===== config.mk =====
export PLATFORM = asap7
export DESIGN_NAME = vga_cam_ahb_writer
export DESIGN_NICKNAME = d
export VERILOG_FILES = /design/src/rtl/vga_cam_pkg.sv /design/src/rtl/cam_pix_fifo.sv /design/src/rtl/vga_cam_ahb_writer.sv
export SDC_FILE = /design/constraint.sdc
export NUM_CORES = 1
export LEC_CHECK = 0
export BUFFER_PORTS_ARGS = -buffer_cell BUFx2_ASAP7_75t_R
export CORE_ASPECT_RATIO = 1.1
export CORE_MARGIN = 2.5
export CORE_UTILIZATION = 25
export CORNER = WC
export DETAILED_ROUTE_END_ITERATION = 7
export PLACE_DENSITY_LB_ADDON = 0.15
export SYNTH_ARGS = -nofsm -noshare
export SYNTH_HDL_FRONTEND = slang
export SYNTH_SLANG_ARGS = --single-unit

===== constraint.sdc =====
# times in ps, capacitances in fF
create_clock -name HCLK -period 440 [get_ports HCLK]
set_input_delay 22 -clock HCLK [delete_from_list [all_inputs] [get_ports HCLK]]
set_output_delay 22 -clock HCLK [all_outputs]
set_load 3 [all_outputs]

===== src/rtl/vga_cam_pkg.sv =====
// Shared constants and types for the camera-overlay AHB write path.
// Holds AHB encodings, frame defaults, the FIFO entry layout and the error FSM states.
package vga_cam_pkg;

  localparam logic [1:0]  HTRANS_IDLE    = 2'b00;
  localparam logic [1:0]  HTRANS_NONSEQ  = 2'b10;
  localparam logic [2:0]  HSIZE_WORD     = 3'b010;
  localparam logic [2:0]  HBURST_SINGLE  = 3'b000;

  localparam int          CAM_PIX_DEF    = 4096;
  localparam logic [31:0] CAM_BASE_DEF   = 32'h4001_C000;
  localparam int          FIFO_DEPTH_DEF = 8;

  typedef struct packed {
    logic sof;
    logic pix;
  } pix_entry_t;

  typedef enum logic {
    ERR_OK,
    ERR_ERR2
  } err_state_t;

endpackage


===== src/rtl/cam_pix_fifo.sv =====
// Show-ahead synchronous FIFO of binarized pixels ({sof, pix} per entry).
// A push into a full FIFO is accepted when a pop happens in the same cycle.
module cam_pix_fifo
  import vga_cam_pkg::*;
#(
  parameter int DEPTH = FIFO_DEPTH_DEF
) (
  input  logic                     HCLK,
  input  logic                     HRESET,
  input  logic                     push,
  input  pix_entry_t               push_data,
  input  logic                     pop,
  output pix_entry_t               head,
  output logic                     full,
  output logic                     empty,
  output logic [$clog2(DEPTH):0]   count
);

  localparam int AW = $clog2(DEPTH);

  pix_entry_t     mem [DEPTH];
  logic [AW-1:0]  wr_ptr;
  logic [AW-1:0]  rd_ptr;
  logic           do_push;
  logic           do_pop;

  assign full    = (count == (AW+1)'(DEPTH));
  assign empty   = (count == '0);
  assign do_pop  = pop && !empty;
  assign do_push = push && (!full || do_pop);
  assign head    = mem[rd_ptr];

  // NOTE: state registers use non-blocking assignments so every flop samples pre-edge values.
  always_ff @(posedge HCLK or posedge HRESET) begin
    if (HRESET) begin
      wr_ptr <= '0;
      rd_ptr <= '0;
      count  <= '0;
    end else begin
      if (do_push) wr_ptr <= wr_ptr + 1'b1;
      if (do_pop)  rd_ptr <= rd_ptr + 1'b1;
      case ({do_push, do_pop})
        2'b10:   count <= count + 1'b1;
        2'b01:   count <= count - 1'b1;
        default: count <= count;
      endcase
    end
  end

  // NOTE: the storage array has no reset; pointers and count alone decide which entries are valid.
  always_ff @(posedge HCLK) begin
    if (do_push) mem[wr_ptr] <= push_data;
  end

endmodule


===== src/rtl/vga_cam_ahb_writer.sv =====
// AHB-Lite write initiator: binarizes camera pixels, buffers them and writes one word per pixel.
// Address/data phase registers, frame index counter and a two-state ERROR response handler.
module vga_cam_ahb_writer
  import vga_cam_pkg::*;
#(
  parameter logic [31:0] BASE_ADDR  = CAM_BASE_DEF,
  parameter int          CAM_PIX    = CAM_PIX_DEF,
  parameter int          FIFO_DEPTH = FIFO_DEPTH_DEF
) (
  input  logic        HCLK,
  input  logic        HRESET,
  input  logic        enable,
  input  logic [7:0]  threshold,
  input  logic        pix_valid,
  input  logic [7:0]  pix_data,
  input  logic        pix_sof,
  output logic        pix_ready,
  output logic [1:0]  HTRANS,
  output logic [31:0] HADDR,
  output logic        HWRITE,
  output logic [2:0]  HSIZE,
  output logic [2:0]  HBURST,
  output logic [31:0] HWDATA,
  input  logic        HREADY,
  input  logic        HRESP,
  output logic        frame_done,
  output logic        bus_err,
  output logic        busy
);

  localparam int             IW       = $clog2(CAM_PIX);
  localparam logic [IW-1:0]  IDX_LAST = IW'(CAM_PIX - 1);

  pix_entry_t                   fifo_head;
  logic                         fifo_full;
  logic                         fifo_empty;
  logic [$clog2(FIFO_DEPTH):0]  fifo_count;
  logic                         fifo_push;

  err_state_t     err_state, err_next;
  logic           err_start;
  logic           launch;
  logic           launch_fifo;
  logic [IW-1:0]  launch_idx;

  logic           ap_valid, ap_hold, ap_pix;
  logic [IW-1:0]  ap_idx;
  logic           dp_valid, dp_pix;
  logic [IW-1:0]  dp_idx;
  logic [IW-1:0]  nxt_idx;

  assign pix_ready = !fifo_full;
  assign fifo_push = pix_valid && pix_ready;

  cam_pix_fifo #(.DEPTH(FIFO_DEPTH)) u_fifo (
    .HCLK      (HCLK),
    .HRESET    (HRESET),
    .push      (fifo_push),
    .push_data ('{sof: pix_sof, pix: (pix_data >= threshold)}),
    .pop       (launch_fifo),
    .head      (fifo_head),
    .full      (fifo_full),
    .empty     (fifo_empty),
    .count     (fifo_count)
  );

  always_ff @(posedge HCLK or posedge HRESET) begin
    if (HRESET) err_state <= ERR_OK;
    else        err_state <= err_next;
  end

  // NOTE: every always_comb output gets a default first so no path can infer a latch.
  always_comb begin
    err_next    = err_state;
    err_start   = 1'b0;
    case (err_state)
      ERR_OK:   if (dp_valid && HRESP && !HREADY) begin
                  err_start = 1'b1;
                  err_next  = ERR_ERR2;
                end
      ERR_ERR2: if (HREADY) err_next = ERR_OK;
      default:  err_next = ERR_OK;
    endcase
    // A cancelled address phase is relaunched from ap_hold ahead of the FIFO.
    launch      = enable && (ap_hold || !fifo_empty) && (!ap_valid || HREADY) && !err_start;
    launch_fifo = launch && !ap_hold;
  end

  assign launch_idx = fifo_head.sof ? '0 : nxt_idx;

  always_ff @(posedge HCLK or posedge HRESET) begin
    if (HRESET) begin
      ap_valid   <= 1'b0;
      ap_hold    <= 1'b0;
      ap_idx     <= '0;
      ap_pix     <= 1'b0;
      dp_valid   <= 1'b0;
      dp_idx     <= '0;
      dp_pix     <= 1'b0;
      nxt_idx    <= '0;
      frame_done <= 1'b0;
      bus_err    <= 1'b0;
    end else begin
      if (err_start) begin
        ap_valid <= 1'b0;
        ap_hold  <= ap_valid || ap_hold;
      end else if (launch) begin
        ap_valid <= 1'b1;
        ap_hold  <= 1'b0;
        if (launch_fifo) begin
          ap_idx  <= launch_idx;
          ap_pix  <= fifo_head.pix;
          nxt_idx <= (launch_idx == IDX_LAST) ? '0 : launch_idx + 1'b1;
        end
      end else if (HREADY) begin
        ap_valid <= 1'b0;
      end

      if (HREADY) begin
        dp_valid <= ap_valid;
        if (ap_valid) begin
          dp_idx <= ap_idx;
          dp_pix <= ap_pix;
        end
      end

      // An errored data phase retires in ERR2 and never reports the frame end.
      frame_done <= dp_valid && HREADY && (err_state == ERR_OK) && (dp_idx == IDX_LAST);
      bus_err    <= bus_err || err_start;
    end
  end

  assign HTRANS = ap_valid ? HTRANS_NONSEQ : HTRANS_IDLE;
  assign HWRITE = ap_valid;
  assign HADDR  = BASE_ADDR + {{(30-IW){1'b0}}, ap_idx, 2'b00};
  assign HSIZE  = HSIZE_WORD;
  assign HBURST = HBURST_SINGLE;
  assign HWDATA = {31'b0, dp_pix};
  assign busy   = (fifo_count != '0) || ap_valid || ap_hold || dp_valid;

endmodule


==> flow_metrics.tcl, run 1 <==
set metrics [dict create \
    outcome "complete, but fails checks" \
    ios 100 \
    antenna_cells_inserted 0 \
    final.setup_skew_ps 6.618 \
    ir_drop_uv 1898 \
    clk-insertion-delay-late_ps 93 \
    postSynthAreaPerCell_um2 0.1342 \
    cts.htree.levels 3 \
    setup_ws_ps -16.87 \
    hold_slack_ps 6.389 \
    worst-path-max-fanout 10 \
    detail-route-antenna-nets 0 \
    flow.area_growth_from_synthesis_pct 21.80 \
    failed_checks "setup timing" \
    crit_type "register to register" \
    clock_tree.buffer_depth 2 \
    rsz0062_at_grt "true" \
    floorplan.die_area_um2 397.3 \
    total_power_w 0.0006599 \
    setup_viol 7 \
    maxClockFrequency_ghz 2.189 \
    floorplan.initialDensity 0.2559 \
    synthCells 415 \
    post-synth-top-area-fraction 0.3674 \
    final_min_period_over_clock_period 1.038 \
    clkTransAtPathRegs_ps 36 \
    grt.overflow.total 0 \
    num_rows 57 \
    layout.core_utilization 0.3116 \
    ys_warn_count 1 \
    dieWidth_um 19.23 \
    hpwlAfterDp_um 971 \
    final_max_slew_viol_count 0 \
    numCtsBuffers 9 \
    worst_ep_arrival_time_ps 520 \
    period_minus_slack_ps 456.9 \
    routedWlPerCell_um 1.830 \
    min_path_cells 3 \
    post_synth_num_cell_types 34 \
    maxCapViolations 0 \
    critical_path_required_time_ps 504 \
    r2r.worst_path.cells 7 \
    yosys_register_bits 70 \
    powerDensity_nw_per_um2 9725 \
    synth.cell_area_um2 55.71 \
    drt_pass1_iterations 2 \
    clk_root_buffer_cell "BUFx4_ASAP7_75t_R" \
    drtIter0Drc 45 \
    postRouteWirelength_um 1239 \
    gp_routability_congestion 0.5106 \
    tritoncts "built" \
    grt_pass1_vias 3540 \
    final_net_count 582 \
    seq_area_frac_synth 0.4512 \
    grt_start_max_net_pins 32 \
    buffer_ports.inserted 41 \
    core-area_um2 217.7 \
    final_hold_viol_count 0 \
    remaining_drc_errors 0 \
    yosys.area.top_type "DFFASRHQNx1_ASAP7_75t_R" \
    grt_util_all_layers 0.03798 \
    critical_path.startpoint_type "register" \
    post_synth_main_area_contributors "DFFASRHQNx1_ASAP7_75t_R, BUFx2_ASAP7_75t_R, DFFHQNx1_ASAP7_75t_R" \
    routed_vias 3757 \
    max_slew.worst_pin.slew_ps 173.5 \
    power.static_leakage_nw 643.6 \
    slew_headroom 0.4577 \
    clkSinkCount 70 \
    first_pass_grt_wire_length_um 1910 \
    fraction_of_final_layout_cells_with_drive_strength_greater_than_1 0.3446 \
    route.detailed.vias_per_inst 5.549 \
    type_of_the_tightest_min_delay_check "input pin to register" \
    fp.dieH_um 20.66 \
    worstSetupEndpointType "register" \
]
[cell families after synthesis]
family	Yosys count	share of synthesized area
other	2	0.001570
adders and majority gates	1	0.003664
AOI/OAI and AO/OA	98	0.1913
xor gates and xnor gates	10	0.02879
DFF	70	0.4512
buffers and inverters	125	0.1421
and+or+nand+nor	109	0.1814
[repair_timing]
| item | in CTS | in global routing |
|---|---|---|
| setup endpoints to repair | 7 | 17 |
| pin swaps | 4 | 6 |
| hold endpoints to repair | 36 | 1 |
| setup buffers | 4 | 4 |
| hold buffers | 9 | 1 |
| gates resized for setup | 3 | 13 |
[cells in the mapped netlist (all sizes together)]
cell type  instances
AND2               9
AND3               3
AND4               6
AND5               2
AO21              19
AO22               4
AO31               1
AOI21              6
BUF               72
DFFASRHQN         54
DFFHQN            16
FA                 1
INV               53
NAND2             41
NAND3              1
NOR2               3
OA21              39
OA211              7
OA222              2
OAI21             18
OAI22              2
OR2                9
OR3               23
OR4                7
OR5                5
TIEHI              1
TIELO              1
XNOR2              7
XOR2               3
[metal layers]
| layer | vias up | wire (um) | track usage |
|---|---|---|---|
| M7 | - | 0 | 0 |
| M6 | 0 | 0 | 0 |
| M5 | 0 | 76 | 0.01502 |
| M4 | 73 | 104 | 0.02103 |
| M3 | 156 | 571 | 0.07373 |
| M2 | 2043 | 486 | 0.07662 |
| M1 | 1485 | - | - |
[sequential cells by signal, summed over array words and instances (netlist names)]
register	flops
ap_idx	12
dp_valid	1
u_fifo.rd_ptr	3
ap_pix	1
bus_err	1
u_fifo.count	4
frame_done	1
HWRITE	1
dp_pix	1
ap_hold	1
err_state	1
u_fifo.mem	16
u_fifo.wr_ptr	3
dp_idx	12
nxt_idx	12
[through the flow]
step	area, um2	std cells	setup WS [ps]	TNS [ps]
after CTS	67.08	672	-15.21	-27.73
after detailed placement	64.34	643	-12.35	-27.13
after global placement	64.34	643	-6.061	-10.13
final	67.86	677	-16.87	-54.83
after floorplan	60.77	525	-45.00	-83.29
after global routing	67.86	677	-26.25	-131.1
[report_power, final]
| group | total [W] | switching (W) | internal, W |
|---|---|---|---|
| logic | 0.000306 | 0.000149 | 0.000158 |
| registers | 0.000254 | 0.0000402 | 0.000213 |
| clock network | 0.0000999 | 0.0000552 | 0.0000447 |
| total | 0.000660 | 0.000244 | 0.000415 |
[worst paths after layout]
check | from | to | slack, ps
worst max-delay path | u_fifo.rd_ptr[0] | nxt_idx[11] | -17
worst min-delay path | pix_valid | u_fifo.wr_ptr[0] | 6
worst max register to register | u_fifo.rd_ptr[0] | nxt_idx[11] | -17
worst min register to register | bus_err | bus_err | 80
max in group asynchronous | HRESET | dp_idx[5] | 287
min in group asynchronous | HRESET | u_fifo.count[3] | 17
[worst max-delay path, cell delays in order (launching register included)]
cell,delay [ps]
DFFASRHQNx1_ASAP7_75t_R,91
BUFx6f_ASAP7_75t_R,38
NAND2x2_ASAP7_75t_R,13
OA211x2_ASAP7_75t_R,56
OR3x1_ASAP7_75t_R,56
AO21x1_ASAP7_75t_R,44
OR5x1_ASAP7_75t_R,76
XOR2x2_ASAP7_75t_R,53
[cell type report]
class / count / area, um2
Fill cell: 1107 / 149.9
Sequential cell: 70 / 25.14
Multi-Input combinational cell: 218 / 22.88
Timing Repair Buffer: 94 / 7.596
Tie cell: 112 / 4.899
Tap cell: 114 / 3.324
Inverter: 53 / 2.362
Clock buffer: 11 / 1.268
Clock inverter: 5 / 0.3937
[placed cells by master (no fill, tap or decap), types with 18 or more instances in the layout]
master / count
BUFx2_ASAP7_75t_R: 79
TIEHIx1_ASAP7_75t_R: 59
DFFASRHQNx1_ASAP7_75t_R: 54
TIELOx1_ASAP7_75t_R: 53
INVx1_ASAP7_75t_R: 50
NAND2x1_ASAP7_75t_R: 40
OA21x2_ASAP7_75t_R: 39
OR3x1_ASAP7_75t_R: 23
AO21x1_ASAP7_75t_R: 19
OAI21x1_ASAP7_75t_R: 18
Note: power is estimated with default switching activity, not from simulation.
==> inputs of run 2 (changes only) <==
--- a/config.mk
+++ b/config.mk
@@ -5,6 +5,7 @@
 export SDC_FILE = /design/constraint.sdc
 export NUM_CORES = 1
 export LEC_CHECK = 0
+export ABC_AREA = 1
 export BUFFER_PORTS_ARGS = -buffer_cell BUFx2_ASAP7_75t_R
 export CORE_ASPECT_RATIO = 1.1
 export CORE_MARGIN = 2.5
==> flow_metrics.tcl, run 2 <==
set metrics [dict create \
    synthMostInstantiatedCell "BUFx2_ASAP7_75t_R" \
    post_synth_main_area_contributors "DFFASRHQNx1_ASAP7_75t_R, BUFx2_ASAP7_75t_R, DFFHQNx1_ASAP7_75t_R" \
    mostFrequentLayoutCell "BUFx2_ASAP7_75t_R" \
    type_of_the_tightest_min_delay_check "input pin to asynchronous set/reset pin" \
    antenna_cells_inserted 0 \
    worst-path-max-fanout 5 \
    clk_root_buffer_cell "BUFx4_ASAP7_75t_R" \
    clkTransAtPathRegs_ps 34 \
    worst_ep_arrival_time_ps 528 \
    grt_start_max_net_pins 30 \
    fraction_of_final_layout_cells_with_drive_strength_greater_than_1 0.3120 \
    core-area_um2 227.5 \
    multiInputGateArea_um2 25.19 \
    detail-route-antenna-nets 0 \
    routedWlPerCell_um 1.746 \
    clk-insertion-delay-late_ps 93 \
    maxCapViolations 0 \
    slew_headroom 0.3729 \
    synth.cell_area_um2 58.44 \
    seqCellArea_um2 25.14 \
    drtIter0Drc 59 \
    crit_type "register to register" \
    tritoncts "built" \
    postRouteWirelength_um 1238 \
    final_min_period_over_clock_period 1.060 \
    outcome "complete, but fails checks" \
    failed_checks "setup timing" \
    final_hold_viol_count 0 \
    clkSinkCount 70 \
    largest-register "u_fifo.mem" \
    grt_pass1_vias 3564 \
    period_minus_slack_ps 466.2 \
    grt_util_all_layers 0.03719 \
    yosys-top-cells-count "BUFx2_ASAP7_75t_R, INVx1_ASAP7_75t_R, DFFASRHQNx1_ASAP7_75t_R" \
    worstSetupEndpointType "register" \
    synthCells 434 \
    critical_path_required_time_ps 502 \
    ir_drop_uv 2647 \
    buffer_ports.inserted 41 \
    max_slew.worst_pin.slew_ps 200.7 \
    post-synth-top-area-fraction 0.3503 \
    seq_area_frac_synth 0.4301 \
    first_pass_grt_wire_length_um 1924 \
    synth_flop_cell "DFFASRHQNx1_ASAP7_75t_R" \
    gp_routability_congestion 0.5114 \
    post_synth_num_cell_types 46 \
    routed_vias 3692 \
    detailed_place.area_um2 67.87 \
    critical_path.startpoint_type "register" \
    final.setup_skew_ps 6.897 \
    final_max_slew_viol_count 0 \
    powerDensity_nw_per_um2 9236 \
    postSynthAreaPerCell_um2 0.1346 \
    fillerInstances 1092 \
    ys_warn_count 1 \
    finalInstanceArea_um2 71.84 \
    grt.overflow.total 0 \
    remaining_drc_errors 0 \
    final_net_count 612 \
    maxClockFrequency_ghz 2.145 \
    yosys_register_bits 70 \
    setup_ws_ps -26.23 \
    hpwlAfterDp_um 989.1 \
    floorplan.initialDensity 0.2569 \
    route.detailed.vias_per_inst 5.207 \
    flow.area_growth_from_synthesis_pct 22.93 \
    setup_viol 16 \
    synth-async-reset-ratio 0.7714 \
    most_used_cells_in_the_layout_excluding_fill_and_tap_cells "BUFx2_ASAP7_75t_R, INVx1_ASAP7_75t_R, TIEHIx1_ASAP7_75t_R" \
    ios 100 \
    hold_slack_ps 1.460 \
    power.static_leakage_nw 690.7 \
    yosys.area.top_type "DFFASRHQNx1_ASAP7_75t_R" \
    clock_tree.buffer_depth 2 \
    numCtsBuffers 9 \
    cts.htree.levels 3 \
    largest_register_ff_count 16 \
    rsz0062_at_grt "true" \
    fp.dieH_um 21.04 \
    drt_pass1_iterations 4 \
    floorplan.die_area_um2 411.8 \
    total_power_w 0.0006635 \
    num_rows 58 \
    dieWidth_um 19.58 \
]
[run 2: cell count changes in the layout (fill, tap and decap cells not counted), moves of 7 or more]
| cell | previous run | this run |
|---|---|---|
| OR3x1_ASAP7_75t_R | 23 | 5 |
| AND3x1_ASAP7_75t_R | 3 | 16 |
| NAND3x2_ASAP7_75t_R | 0 | 7 |
| OA21x2_ASAP7_75t_R | 39 | 7 |
| NAND2x1_ASAP7_75t_R | 40 | 10 |
| AO21x1_ASAP7_75t_R | 19 | 43 |
| INVx1_ASAP7_75t_R | 50 | 60 |
| AOI21x1_ASAP7_75t_R | 6 | 17 |
| XOR2x2_ASAP7_75t_R | 3 | 14 |
| OR2x2_ASAP7_75t_R | 8 | 1 |
| NOR2x1_ASAP7_75t_R | 3 | 47 |
| OAI21x1_ASAP7_75t_R | 18 | 7 |
[run 2: layout make-up]
class | count | share of cell area
multi-input cells | 226 | 0.3507
flip-flops and latches | 70 | 0.3499
repair buffers | 102 | 0.1167
tie cells | 112 | 0.06820
well taps | 116 | 0.04709
inverters | 67 | 0.04445
clock buffers | 13 | 0.01989
clock inverters | 3 | 0.003044
[run 2: layer usage]
metal,vias to the layer above,GRT usage,wire length [um]
M1,1496,-,-
M4,61,0.02170,109
M7,-,0,0
M2,1980,0.07759,506
M6,0,0,0
M5,0,0.01502,82
M3,155,0.06870,540
[run 2: worst max-delay path: stages (launching register included)]
cell                     delay (ps)
DFFASRHQNx1_ASAP7_75t_R          96
BUFx6f_ASAP7_75t_R               41
INVx8_ASAP7_75t_R                13
OR3x1_ASAP7_75t_R                54
NAND3x2_ASAP7_75t_R              32
BUFx6f_ASAP7_75t_R               33
AOI21x1_ASAP7_75t_R              25
NAND2x1_ASAP7_75t_R              37
NOR3x2_ASAP7_75t_R               39
NAND2x1_ASAP7_75t_R              30
XNOR2x1_ASAP7_75t_R              34
[run 2: path summary, 6_finish.rpt]
check / start / endpoint / slack (ps) / cells past startpoint
worst max register to register: u_fifo.rd_ptr[0] / nxt_idx[9] / -26 / 10
min in group HCLK: HRESP / HWRITE / 11 / 5
worst min-delay path: HRESET / bus_err / 1 / 3
worst max-delay path: u_fifo.rd_ptr[0] / nxt_idx[9] / -26 / 10
max in group asynchronous: HRESET / ap_idx[6] / 297 / 4
worst min register to register: ap_idx[3] / ap_idx[3] / 85 / 1
[run 2: through the flow]
stage	setup TNS [ps]	cells	utilization	worst slack (ps)
detailed placement	-236.2	674	0.2984	-34.15
global placement	-191.4	674	0.2984	-29.69
floorplan	-99.83	544	-	-38.95
CTS	-246.0	702	0.3109	-27.54
finish	-213.5	709	0.3158	-26.23
global route	-592.4	709	0.3158	-42.46
[run 2: cell families (layout without fill, tap and decap cells)]
logic type / count (synthesis) / count (layout) / share of synthesized area
other: 2 / 112 / 0.001497
DFF: 70 / 70 / 0.4301
adders and majority gates: 1 / 1 / 0.003493
buffers and inverters: 137 / 185 / 0.1465
AOI/OAI and AO/OA: 86 / 86 / 0.1524
and+or+nand+nor: 120 / 121 / 0.2158
xor gates and xnor gates: 18 / 18 / 0.05015
[run 2: what timing repair did]
action / CTS / global route
setup endpoints to repair: 16 / 26
hold endpoints to repair: 36 / 5
resized for setup: 8 / 13
pin swaps: 9 / 7
gates cloned: 1 / 0
hold buffers: 6 / 1
setup buffers: 5 / 6
[run 2: power breakdown]
group / total [W] / internal (W) / switching (W)
logic: 0.000346 / 0.000165 / 0.000181
clock network: 0.0000986 / 0.0000465 / 0.0000522
registers: 0.000218 / 0.000188 / 0.0000304
total: 0.000663 / 0.000399 / 0.000263
==> inputs of run 3 (changes only) <==
--- a/config.mk
+++ b/config.mk
@@ -9,7 +9,7 @@
 export BUFFER_PORTS_ARGS = -buffer_cell BUFx2_ASAP7_75t_R
 export CORE_ASPECT_RATIO = 1.1
 export CORE_MARGIN = 2.5
-export CORE_UTILIZATION = 25
+export CORE_UTILIZATION = 50
 export CORNER = WC
 export DETAILED_ROUTE_END_ITERATION = 7
 export PLACE_DENSITY_LB_ADDON = 0.15
==> flow_metrics.tcl, run 3 (same netlist as run 2, synthesis figures left out) <==
set metrics [dict create \
    critPathTopFamily "simple AND/OR/NAND/NOR gates" \
    postRouteWirelength_um 1120 \
    crit_type "register to register" \
    setup_ws_ps -24.13 \
    clkSinkCount 70 \
    grt_start_max_net_pins 35 \
    maxCapViolations 0 \
    num_rows 41 \
    grt_util_all_layers 0.05459 \
    failed_checks "setup timing" \
    worst-path-max-fanout 6 \
    period_minus_slack_ps 464.1 \
    cp.buffers_inverters 3 \
    detail_route.wirelength.m2_um 406 \
    routedWlPerCell_um 1.674 \
    gp_routability_congestion 0.5397 \
    fp.dieH_um 16.34 \
    max_slew.worst_pin.slew_ps 151.8 \
    cts.htree.levels 3 \
    antenna_cells_inserted 0 \
    slowest_stage "DFFASRHQNx1_ASAP7_75t_R" \
    grt.overflow.total 0 \
    type_of_the_tightest_min_delay_check "input pin to register" \
    clk_root_buffer_cell "BUFx4_ASAP7_75t_R" \
    grt_pass1_vias 3576 \
    ios 100 \
    final.setup_skew_ps 6.686 \
    largest_register_ff_count 16 \
    final_min_period_over_clock_period 1.055 \
    r2r.worst_path.cells 10 \
    numCtsBuffers 9 \
    worstSetupEndpointType "register" \
    largest-register "u_fifo.mem" \
    core-area_um2 113.6 \
    route.detailed.vias_per_inst 5.578 \
    drt_pass1_iterations 3 \
    clock_tree.buffer_depth 2 \
    outcome "complete, but fails checks" \
    drtIter0Drc 39 \
    floorplan.die_area_um2 250.1 \
    flow.area_growth_from_synthesis_pct 19.98 \
    clkTransAtPathRegs_ps 36 \
    dieWidth_um 15.31 \
    finalInstanceArea_um2 70.12 \
    maxClockFrequency_ghz 2.155 \
    critical_path_required_time_ps 501 \
    floorplan.initialDensity 0.5145 \
    first_pass_grt_wire_length_um 1771 \
    power.static_leakage_nw 673.0 \
    buffer_ports.inserted 41 \
    critical_path.startpoint_type "register" \
    setup_viol 11 \
    totalNegativeSetupSlack_ps -169.3 \
    most_used_cells_in_the_layout_excluding_fill_and_tap_cells "BUFx2_ASAP7_75t_R, TIEHIx1_ASAP7_75t_R, INVx1_ASAP7_75t_R" \
    ir_drop_uv 4233 \
    worst-path-stages 10 \
    timing.critical_path.slowest_cell_delay_ps 91 \
    tritoncts "built" \
    routed_vias 3732 \
    crit_path_cell_trace "BUFx6f > INVx8 > OR3x1 > NAND3x2 > BUFx6f > AOI21x1 > NAND2x1 > NOR3x2 > NAND2x1 > XNOR2x1" \
    clk-insertion-delay-late_ps 91 \
    worst_ep_arrival_time_ps 525 \
    min_path_cells 4 \
    remaining_drc_errors 0 \
    mostFrequentLayoutCell "BUFx2_ASAP7_75t_R" \
    final_net_count 606 \
    final_max_slew_viol_count 0 \
    fraction_of_final_layout_cells_with_drive_strength_greater_than_1 0.3083 \
    dpl_worst_slack_ps -23.35 \
    m3WireLength_um 520 \
    slew_headroom 0.5257 \
    m4_wirelength_um 127 \
    final_hold_viol_count 0 \
    rsz0062_at_grt "true" \
    detail-route-antenna-nets 0 \
    powerDensity_nw_per_um2 9429 \
    hpwlAfterDp_um 906.5 \
    hold_slack_ps 4.196 \
    detailed_place.area_um2 66.27 \
]
## run 3: worst reg2reg max path, delay by kind of cell, from the launching register on
| family | cells | stage delay, ps |
|---|---|---|
| AND/OR/NAND/NOR | 5 | 200 |
| buffers and inverters | 3 | 87 |
| XOR/XNOR | 1 | 34 |
| AO/OA/AOI/OAI | 1 | 22 |
| flip-flops | 1 | 91 |
## run 3: final cells by class
| class | instances | area (um2) |
|---|---|---|
| timing repair buffer | 96 | 7.611 |
| multi-input combinational | 226 | 25.06 |
| tap | 82 | 2.391 |
| inverter | 67 | 3.208 |
| tie | 112 | 4.899 |
| sequential | 70 | 25.14 |
| clock inverter | 4 | 0.3353 |
| fill | 652 | 43.46 |
| clock buffer | 12 | 1.473 |
## run 3: what timing repair did
action                                  CTS  global route
gates cloned                              0             1
gates resized for setup                   7             9
endpoints found under the setup margin    9            18
hold buffers                              7             0
pin swaps                                12            12
setup buffers                             7             4
endpoints found under the hold margin    33             0
## run 3: path summary, 6_finish.rpt
kind	slack (ps)	endpoint	startpoint
max reg2reg	-24	nxt_idx[9]	u_fifo.rd_ptr[0]
max	-24	nxt_idx[9]	u_fifo.rd_ptr[0]
min reg2reg	81	ap_idx[3]	ap_idx[3]
min	4	err_state	HREADY
min in group asynchronous	15	u_fifo.wr_ptr[1]	HRESET
max in group asynchronous	268	nxt_idx[8]	HRESET
## run 3: layer usage
layer / up-vias / share of wire / track usage
M3: 202 / 0.46 / 0.1070
M5: 0 / 0.060 / 0.02018
M1: 1485 / - / -
M4: 68 / 0.11 / 0.03007
M7: - / 0 / 0
M2: 1977 / 0.36 / 0.1106
M6: 0 / 0 / 0
## run 3: power breakdown
part / switching, W / internal [W]
logic: 0.000177 / 0.000158
registers: 0.0000330 / 0.000188
clock network: 0.0000531 / 0.0000515
## run 3: stage by stage
step,utilization,power [W],cells
2_1_floorplan,-,0.0004779,544
3_3_place_gp,0.5834,0.0005237,634
3_5_place_dp,0.5834,0.0005270,634
4_1_cts,0.6108,0.0006473,664
5_1_grt,0.6173,0.0006900,669
6_report,0.6173,0.0006611,669
